$ cat src/rtl/if_fetch_unit_if.sv
// ----------------------------------------------------------------------------
// if_fetch_unit_if
// Purpose : bundles the two handshake buses of the instruction-fetch unit.
//           The first is the instruction-memory read channel
//           (req/addr -> ack/rdata). The second is the decoded-stream channel
//           toward the ID stage (valid/instr/pc <- ready).
// Signals : imem_req   fetch unit -> memory, read request (held until ack)
//           imem_addr  fetch unit -> memory, read address
//           imem_ack   memory -> fetch unit, read complete this cycle
//           imem_rdata memory -> fetch unit, instruction word
//           id_valid   fetch unit -> ID, buffer head valid
//           id_instr   fetch unit -> ID, head instruction
//           id_pc      fetch unit -> ID, PC of head instruction
//           id_ready   ID -> fetch unit, head accepted
// Modports: master = fetch-unit side, slave = memory / ID side.
// ----------------------------------------------------------------------------
interface if_fetch_unit_if;
   logic        imem_req;
   logic [31:0] imem_addr;
   logic        imem_ack;
   logic [31:0] imem_rdata;
   logic        id_valid;
   logic        id_ready;
   logic [31:0] id_instr;
   logic [31:0] id_pc;

   modport master (
      output imem_req, imem_addr,
      input  imem_ack, imem_rdata,
      output id_valid, id_instr, id_pc,
      input  id_ready
   );

   modport slave (
      input  imem_req, imem_addr,
      output imem_ack, imem_rdata,
      input  id_valid, id_instr, id_pc,
      output id_ready
   );
endinterface

$ cat src/rtl/if_fetch_unit.sv
// ----------------------------------------------------------------------------
// if_fetch_unit
// Purpose : instruction-fetch sequencer for the MUSA IF stage.
//           - Issues one outstanding read to instruction memory at pc_in.
//           - Advances the PC when a fetch completes.
//           - Buffers fetched words with their PC tag in a small circular FIFO
//             for the ID stage.
//           - On a branch/jump redirect, flushes the buffer and discards any
//             in-flight read.
// Ports   : clock          rising-edge system clock
//           reset          asynchronous, active-low reset
//           pc_in          current PC (fetch address)
//           pc_write       load pc_next into the PC at the next edge
//           pc_next        next PC value
//           redirect_valid branch/jump taken: flush and refetch
//           redirect_pc    redirect target
//           bus            memory read channel and ID stream (master side)
// ----------------------------------------------------------------------------
module if_fetch_unit #(
   parameter int DEPTH   = 2,
   parameter int PC_STEP = 4
) (
   input  logic               clock,
   input  logic               reset,
   input  logic [31:0]        pc_in,
   output logic               pc_write,
   output logic [31:0]        pc_next,
   input  logic               redirect_valid,
   input  logic [31:0]        redirect_pc,
   if_fetch_unit_if.master    bus
);

   localparam int PTR_W = (DEPTH > 1) ? $clog2(DEPTH) : 1;
   localparam int CNT_W = PTR_W + 1;

   typedef enum logic [1:0] {
      IDLE    = 2'd0,
      BUSY    = 2'd1,
      DISCARD = 2'd2
   } state_t;

   state_t             state, state_nxt;
   logic               req_q, req_nxt;
   logic [31:0]        addr_q, addr_nxt;
   logic [PTR_W-1:0]   head, tail;
   logic [CNT_W-1:0]   count;
   logic [31:0]        instr_mem [DEPTH];
   logic [31:0]        pc_mem    [DEPTH];
   logic               push;
   logic               pop;
   logic               not_empty;

   assign not_empty = (count != '0);
   assign pop       = not_empty && bus.id_ready;

   // Next-state logic for the fetch sequencer.
   // A new read is only launched when the buffer has room for its result.
   // That room check is what makes FIFO overflow impossible.
   // A redirect in BUSY without ack moves to DISCARD. The request stays up
   // so the memory handshake still completes, and its data is then dropped.
   always_comb begin
      state_nxt = state;
      req_nxt   = req_q;
      addr_nxt  = addr_q;
      push      = 1'b0;
      case (state)
         IDLE: begin
            if ((count < CNT_W'(DEPTH)) && !redirect_valid) begin
               req_nxt   = 1'b1;
               addr_nxt  = pc_in;
               state_nxt = BUSY;
            end
         end
         BUSY: begin
            if (bus.imem_ack) begin
               push      = !redirect_valid;
               req_nxt   = 1'b0;
               state_nxt = IDLE;
            end else if (redirect_valid) begin
               state_nxt = DISCARD;
            end
         end
         DISCARD: begin
            if (bus.imem_ack) begin
               req_nxt   = 1'b0;
               state_nxt = IDLE;
            end
         end
         default: begin
            req_nxt   = 1'b0;
            state_nxt = IDLE;
         end
      endcase
   end

   // PC update.
   // A redirect always wins over the sequential increment.
   // The whole pulse is suppressed while reset is held, because a redirect
   // input can be active during reset.
   always_comb begin
      pc_write = reset && (redirect_valid || push);
      pc_next  = redirect_valid ? redirect_pc : (addr_q + 32'(PC_STEP));
   end

   // Sequencer registers.
   // The request and address are registered so memory sees stable values for
   // the whole transaction.
   always_ff @(posedge clock or negedge reset) begin
      if (!reset) begin
         state  <= IDLE;
         req_q  <= 1'b0;
         addr_q <= 32'd0;
      end else begin
         state  <= state_nxt;
         req_q  <= req_nxt;
         addr_q <= addr_nxt;
      end
   end

   // FIFO bookkeeping.
   // A flush resets the pointers and the count, and it takes priority over
   // a push or pop in the same cycle.
   // Pointers wrap naturally because DEPTH is a power of two.
   always_ff @(posedge clock or negedge reset) begin
      if (!reset) begin
         head  <= '0;
         tail  <= '0;
         count <= '0;
      end else if (redirect_valid) begin
         head  <= '0;
         tail  <= '0;
         count <= '0;
      end else begin
         if (push) begin
            tail <= tail + 1'b1;
         end
         if (pop) begin
            head <= head + 1'b1;
         end
         case ({push, pop})
            2'b10:   count <= count + 1'b1;
            2'b01:   count <= count - 1'b1;
            default: count <= count;
         endcase
      end
   end

   // FIFO storage.
   // No reset is needed here, because the outputs are masked whenever the
   // buffer is empty.
   always_ff @(posedge clock) begin
      if (push) begin
         instr_mem[tail] <= bus.imem_rdata;
         pc_mem[tail]    <= addr_q;
      end
   end

   // Output drive.
   // The head entry is shown only while valid, so the outputs read zero
   // after reset and whenever the buffer is empty.
   always_comb begin
      bus.imem_req  = req_q;
      bus.imem_addr = addr_q;
      bus.id_valid  = not_empty;
      bus.id_instr  = not_empty ? instr_mem[head] : 32'd0;
      bus.id_pc     = not_empty ? pc_mem[head]    : 32'd0;
   end

endmodule

$ cat src/flat_wrapper.sv
// flat-port wrapper written by rule: the top's interface ports become plain ports
module if_fetch_unit_flat 
#(
   parameter int DEPTH   = 2,
   parameter int PC_STEP = 4
)
  (clock, reset, pc_in, pc_write, pc_next, redirect_valid, redirect_pc, bus_imem_req, bus_imem_addr, bus_imem_ack, bus_imem_rdata, bus_id_valid, bus_id_instr, bus_id_pc, bus_id_ready);
  if_fetch_unit_if bus_i ();
  input  logic clock;
  input  logic reset;
  input  logic [31:0] pc_in;
  output logic pc_write;
  output logic [31:0] pc_next;
  input  logic redirect_valid;
  input  logic [31:0] redirect_pc;
  output wire logic [$bits(bus_i.imem_req)-1:0] bus_imem_req;
  output wire logic [$bits(bus_i.imem_addr)-1:0] bus_imem_addr;
  input wire logic [$bits(bus_i.imem_ack)-1:0] bus_imem_ack;
  input wire logic [$bits(bus_i.imem_rdata)-1:0] bus_imem_rdata;
  output wire logic [$bits(bus_i.id_valid)-1:0] bus_id_valid;
  output wire logic [$bits(bus_i.id_instr)-1:0] bus_id_instr;
  output wire logic [$bits(bus_i.id_pc)-1:0] bus_id_pc;
  input wire logic [$bits(bus_i.id_ready)-1:0] bus_id_ready;
  assign bus_imem_req = bus_i.imem_req;
  assign bus_imem_addr = bus_i.imem_addr;
  assign bus_i.imem_ack = bus_imem_ack;
  assign bus_i.imem_rdata = bus_imem_rdata;
  assign bus_id_valid = bus_i.id_valid;
  assign bus_id_instr = bus_i.id_instr;
  assign bus_id_pc = bus_i.id_pc;
  assign bus_i.id_ready = bus_id_ready;
  if_fetch_unit #(.DEPTH(DEPTH), .PC_STEP(PC_STEP)) u_core (.clock(clock), .reset(reset), .pc_in(pc_in), .pc_write(pc_write), .pc_next(pc_next), .redirect_valid(redirect_valid), .redirect_pc(redirect_pc), .bus(bus_i));
endmodule
$ cat config.mk
export PLATFORM = ihp-sg13g2
export DESIGN_NAME = if_fetch_unit_flat
export DESIGN_NICKNAME = d
export VERILOG_FILES = /design/src/rtl/if_fetch_unit_if.sv /design/src/rtl/if_fetch_unit.sv /design/src/flat_wrapper.sv
export SDC_FILE = /design/constraint.sdc
export NUM_CORES = 1
export LEC_CHECK = 0
export ABC_AREA = 1
export BUFFER_PORTS_ARGS = -buffer_cell sg13g2_buf_2
export CAP_MARGIN = 0
export CORE_MARGIN = 35
export CORE_UTILIZATION = 54
export CTS_CLUSTER_DIAMETER = 200
export DETAILED_ROUTE_END_ITERATION = 7
export PLACE_DENSITY = 0.83
export SLEW_MARGIN = 0
export SYNTH_ARGS = -nofsm -noshare
export SYNTH_HDL_FRONTEND = slang
export SYNTH_SLANG_ARGS = --single-unit
$ cat constraint.sdc
create_clock -name clock -period 2.85 [get_ports clock]
set_input_delay 0 -clock clock [delete_from_list [all_inputs] [get_ports clock]]
set_output_delay 0 -clock clock [all_outputs]
set_load 0.01 [all_outputs]
==> impl_metrics.csv, run 1 <==
group,metric,value,unit
timing,fanout_violations,1,
global_route,grt_max_degree,17,
logic_synthesis,synth_top_cell_area_share,0.5550,
routing,wirelength,40610,um
timing,worst_slew_pin_slew,0.3156,ns
timing,hold_viol_final,0,
logic_synthesis,synth_common_cells,"227 x o21ai_1, 181 x nand2_1, 170 x inv_1",
setup_path,r2r_setup_slack,1.22,ns
setup_path,reg2reg_to,"u_core.instr_mem[1][2]",
routing,wl_per_cell,26.30,um
global_route,antenna_found_initial,0,
floorplan,core-area,26210,um2
clocking,cts_made_buffers,49,
logic_synthesis,ys_seq_area_frac,0.5550,
timing,fin_crit,2.719,ns
setup_path,slowest_stage,"dfrbpq_2",
run_status,status,"finished with violations",
timing,finClkSkew,0.004565,ns
timing,rsz0062_at_grt,"yes",
routing,drtAntennaViolNets,0,
power_and_ir_drop,ir_drop,0.007273,V
setup_path,worstPathMaxFanout,5,
logic_synthesis,yosys_most_used_dff,"dfrbpq_1",
setup_path,cp-end-kind,"primary output",
finish,final_layout_size_suffix_gt1_frac,0.1904,
logic_synthesis,syn_area,14740,um2
logic_synthesis,ys_types,17,
routing,vias,8428,
power_and_ir_drop,p_leak,0.5085,uW
worst_hold_path,hold_path.class,"in -> reg",
floorplan,die_h,235.2,um
setup_path,r2r.worst_path.cells,9,
timing,fmax,367.8,MHz
routing,drt_iter0_drc,506,
setup_path,crit_required,2.85,ns
global_route,grt_pass1_wl,60130,um
setup_path,start_kind,"flop",
timing,setup_viol,0,
finish,syn_to_final_growth,41.15,%
timing,period_share,0.9540,
logic_synthesis,ys_seq_elements,167,
power_and_ir_drop,powerDensity,504.9,nW/um2
global_route,grt-ovfl-total,0,
finish,finalNetCount,1640,
placement,io_buffers,231,
global_route,grt_use_total,0.09495,
setup_path,critical_path_class,"reg -> out",
worst_hold_path,hp-start,"pc_in[28]",
floorplan,dieArea,55330,um2
flow_run,cap_violations,0,
clocking,clk_latency,0.37,ns
routing,viasPerCell,5.459,
finish,final_area,20810,um2
clocking,cts.sinks,167,
setup_path,cp_slowest_stage_delay,0.19,ns
global_route,grt_pass1_vias,8458,
floorplan,start_util,0.5623,
logic_synthesis,syn_area_per_cell,14.61,um2
setup_path,arrival,2.72,ns
floorplan,pin_count,232,
logic_synthesis,syn_inst,1009,
timing,max_slew_margin,0.8741,
logic_synthesis,synth_area_leaders,"dfrbpq_1 56%, o21ai_1 14%, nand2_1 8.9%",
finish,n_antenna_cell,0,
floorplan,placementRows,42,
clocking,cts_buffer_depth,3,
placement,place_area,17980,um2
placement,dp_hpwl,30060,um
worst_hold_path,hold-path-cell-count,4,
timing,drv_slew,0,
clocking,cts-htree-levels,5,
setup_path,cp_cell_sequence,"nand3_1, nor3_2, nand4_1, nor3_2, nand4_1, buf_2, nor3_2, nand4_1, buf_2, nor3_2, nand4_1, buf_2, nor3_2, buf_1, nand4_1, nand3_1, nand2_1, buf_2",
placement,gp_congestion,0.6013,
clocking,cts_root_buffer,"buf_8",
clocking,cts_tree,"done",
routing,firstDrtPassIters,4,
floorplan,tap_cells,0,
logic_synthesis,yosysMostFrequentCell,"o21ai_1",
logic_synthesis,yosys_warnings,1,
logic_synthesis,yosysTopAreaCell,"dfrbpq_1",
routing,drc,0,
run_status,violations,"max-fanout violations",
floorplan,dieWidth,235.2,um
setup_path,timing.rr.start,"u_core.state[0]",
power_and_ir_drop,finalPower,10510,uW
clocking,clkTransAtPathRegs,0.03,ns
finish,fillCellCount,1057,
worst_hold_path,holdPathEnd,"u_core.bus.imem_addr[28]",
cells by family (layout without fill, tap and decap cells):
logic type	after synthesis	after routing	synth area share
buf+inv	235	643	0.09527
other cells	1	128	0.0004924
mux	2	2	0.002462
simple gates	274	274	0.1435
flops	167	167	0.5550
compound gates	330	330	0.2032
cell type report:
type	count	area [um2]	share of cell area
sequential	167	8187	0.3935
multi-input combinational	606	5153	0.2477
timing repair buffer	416	4062	0.1953
clock buffer	49	1504	0.07229
inverter	171	932.6	0.04482
tie	128	929.0	0.04465
clock inverter	7	38.10	0.001831
worst max-delay path by stage:
stage                                  from          end  slack [ns]  cells past startpoint
floorplan           u_core.bus.imem_addr[2]  pc_next[31]        0.64                     14
global placement    u_core.bus.imem_addr[2]  pc_next[30]        0.25                     15
detailed placement  u_core.bus.imem_addr[2]  pc_next[31]        0.08                     15
CTS                 u_core.bus.imem_addr[2]  pc_next[31]        0.01                     16
global route        u_core.bus.imem_addr[4]  pc_next[31]       -0.20                     18
finish              u_core.bus.imem_addr[4]  pc_next[31]        0.13                     18
stage by stage:
step           setup TNS [ns]  cells  hold slack, ns    util  worst slack, ns
6_report                    0   1544          0.1717  0.7937           0.1310
5_1_grt               -0.5511   1544          0.1538  0.7937          -0.1993
4_1_cts                     0   1528          0.1443  0.7886          0.01335
3_5_place_dp                0   1398          0.1792  0.6857          0.08077
3_3_place_gp                0   1398          0.1751  0.6857           0.2493
2_1_floorplan               0   1136         0.07548       -           0.6446
layer usage:
layer | track usage | wire length, um | part of all wire | vias up
Metal2 | 0.2377 | 21100 | 0.52 | 3844
Metal1 | - | - | - | 4315
Metal4 | 0.004154 | 1848 | 0.046 | 0
Metal3 | 0.1476 | 17650 | 0.43 | 269
Metal5 | 0 | 0 | 0 | -
report_power, final:
part           internal (uW)  switching [uW]
registers               4700             422
clock network           1670             758
logic                   1130            1820
worst max-delay path, delay by kind of cell, from the launching register on:
kind | cells | cell delay (ns)
simple gates | 13 | 1.60
flops | 1 | 0.19
buf+inv | 5 | 0.57
timing repair:
action,in CTS,in global routing
endpoints found under the hold margin,104,0
setup buffers,6,18
pin swaps,5,11
setup endpoints to repair,6,8
gates resized for setup,0,5
hold buffers,68,0
cells in the final DEF (no fill, tap or decap):
master / count
inv_2: 1
nor2_1: 48
a21oi_2: 1
tiehi: 128
buf_16: 16
a22oi_1: 1
mux2_1: 2
and2_1: 2
nor3_2: 5
dfrbpq_1: 164
a21oi_1: 101
buf_2: 235
o21ai_1: 227
nand2_1: 181
dlygate4sd3_1: 68
nor2b_1: 1
inv_1: 177
nand4_1: 5
buf_8: 33
nand3_1: 32
buf_1: 113
dfrbpq_2: 3
flip-flops by register name, indices dropped and copies added, names as in the netlist:
register and cells:
u_core.state 2, u_core.head 1, u_core.bus.imem_req 1, u_core.instr_mem 64, u_core.pc_mem 64, u_core.count 2
u_core.tail 1, u_core.bus.imem_addr 32
Note: power is estimated with default switching activity, not from simulation.
==> run 2, diff against run 1 <==
--- a/config.mk
+++ b/config.mk
@@ -9,10 +9,11 @@
 export BUFFER_PORTS_ARGS = -buffer_cell sg13g2_buf_2
 export CAP_MARGIN = 0
 export CORE_MARGIN = 35
-export CORE_UTILIZATION = 54
+export CORE_UTILIZATION = 58
 export CTS_CLUSTER_DIAMETER = 200
 export DETAILED_ROUTE_END_ITERATION = 7
-export PLACE_DENSITY = 0.83
+export PLACE_DENSITY = 0.88
+export RECOVER_POWER = 100
 export SLEW_MARGIN = 0
 export SYNTH_ARGS = -nofsm -noshare
 export SYNTH_HDL_FRONTEND = slang
==> constraint.sdc (replaced) <==
create_clock -name clock -period 3.2 [get_ports clock]
set_input_delay 0 -clock clock [delete_from_list [all_inputs] [get_ports clock]]
set_output_delay 0 -clock clock [all_outputs]
set_load 0.01 [all_outputs]
==> impl_metrics.csv, run 2 (same netlist as run 1, synthesis figures left out) <==
group,metric,value,unit
finish,final_area,20610,um2
global_route,grt_max_degree,17,
routing,drt_iter0_drc,582,
placement,place_ws,0.4510,ns
run_status,status,"finished with violations",
floorplan,start_util,0.5968,
placement,dp_hpwl,29420,um
clocking,clk_latency,0.37,ns
setup_path,arrival,3.01,ns
timing,holdWs,0.08518,ns
worst_hold_path,hold_path.class,"in -> reg",
timing,drv_slew,0,
power_and_ir_drop,p_leak,0.4350,uW
timing,fmax,331.7,MHz
timing,fin_crit,3.014,ns
finish,finalNetCount,1626,
finish,fin_util,0.8343,
timing,setup_tns,0,ns
floorplan,dieArea,52630,um2
clocking,cts_root_buffer,"buf_8",
setup_path,start_kind,"flop",
clocking,cts.sinks,167,
timing,hold_viol_final,0,
placement,place_area,17990,um2
clocking,cts-htree-levels,5,
power_and_ir_drop,powerDensity,457.1,nW/um2
global_route,grt_use_total,0.1053,
global_route,antenna_found_initial,0,
power_and_ir_drop,ir_drop,0.005545,V
routing,vias,8727,
floorplan,dieWidth,229.4,um
finish,layout_common_cells,"227 x o21ai_1, 188 x buf_2, 181 x nand2_1",
timing,setup_viol,0,
routing,wirelength,43100,um
global_route,grt_pass1_wl,62320,um
setup_path,crit_required,3.20,ns
routing,viasPerCell,5.704,
routing,wl_per_cell,28.17,um
clocking,clkTransAtPathRegs,0.03,ns
floorplan,placementRows,41,
floorplan,pin_count,232,
floorplan,tap_cells,0,
setup_path,cp_cell_sequence,"nand3_1, nor3_2, nand4_1, nor3_2, nand4_1, nor3_2, nand4_1, nor3_2, nand4_1, buf_4, nor3_2, nand2_1, nand2_1, nand3_1, o21ai_1, buf_2",
timing,worst_slew_pin_slew,0.2633,ns
setup_path,crit_path_frequent_cell,"nor3_2",
floorplan,die_h,229.4,um
finish,syn_to_final_growth,39.80,%
run_status,violations,"max-fanout violations",
global_route,grt-ovfl-total,0,
global_route,grt_pass1_vias,8407,
timing,period_share,0.9420,
setup_path,cp-end-kind,"primary output",
routing,firstDrtPassIters,5,
finish,final_layout_size_suffix_gt1_frac,0.1595,
floorplan,core-area,24700,um2
placement,gp_congestion,0.6113,
clocking,cts_tree,"done",
placement,io_buffers,231,
timing,worst_slack,0.1856,ns
routing,drtAntennaViolNets,0,
clocking,cts_buffer_depth,3,
finish,layout_commonest_cell,"o21ai_1",
flow_run,cap_violations,0,
routing,drc,0,
setup_path,critical_path_class,"reg -> out",
clocking,cts_made_buffers,49,
timing,max_slew_margin,0.8950,
finish,n_antenna_cell,0,
setup_path,slowest_stage,"nand4_1",
setup_path,cp_slowest_stage_delay,0.23,ns
clocking,cts_resized,0,
timing,fanout_violations,1,
setup_path,worstPathMaxFanout,5,
timing,finClkSkew,0.007289,ns
## run 2: cell count changes in the layout (fill, tap and decap cells not counted)
cell           delta
buf_2            -47
buf_1            +33
dfrbpq_1          +3
dfrbpq_2          -3
a21oi_1           +1
a21oi_2           -1
buf_4             +1
dlygate4sd3_1     -1
## run 2: final cells by class
cell class | instances | area (um2)
Clock buffer | 49 | 1504
Clock inverter | 7 | 38.10
Fill cell | 875 | 4091
Inverter | 171 | 932.6
Multi-Input combinational cell | 606 | 5147
Sequential cell | 167 | 8181
Tie cell | 128 | 929.0
Timing Repair Buffer | 402 | 3874
## run 2: routing by layer
metal | GRT usage | wire [um]
Metal3 | 0.1525 | 17690
Metal2 | 0.2766 | 22370
Metal5 | 0 | 16
Metal4 | 0.005873 | 3016
## run 2: final timing paths
check	start	end	slack (ns)	cells after the start
setup / recovery	u_core.bus.imem_addr[2]	pc_next[30]	0.19	16
hold / removal	redirect_valid	u_core.instr_mem[1][24]	0.09	4
setup reg to reg	u_core.state[0]	u_core.instr_mem[1][5]	1.37	9
hold reg to reg	u_core.instr_mem[1][26]	u_core.instr_mem[1][26]	0.29	2
max in group asynchronous	reset	u_core.bus.imem_addr[2]	2.26	4
min in group asynchronous	reset	u_core.bus.imem_addr[12]	0.32	2
## run 2: critical path: cells and delay by family, from the launching register on
| family | cells | cell delay [ns] |
|---|---|---|
| compound gates | 1 | 0.07 |
| flops | 1 | 0.22 |
| buf+inv | 2 | 0.24 |
| simple gates | 13 | 2.11 |
## run 2: report_power, final
group	total (uW)	internal (uW)	switching, uW
logic	2650	958	1700
registers	4580	4190	398
clock network	2180	1490	693
## run 2: timing repair
item / 4_1_cts / 5_1_grt
hold endpoints to repair: 108 / 0
setup endpoints to repair: 0 / 6
setup buffers: 0 / 7
hold buffers: 67 / 0
## run 2: metrics by stage
| stage | std cells | total power, uW |
|---|---|---|
| finish | 1530 | 9419 |
| global route | 1530 | 9877 |
| CTS | 1523 | 9369 |
| detailed placement | 1400 | 7082 |
| global placement | 1400 | 6965 |
| floorplan | 1136 | 5868 |
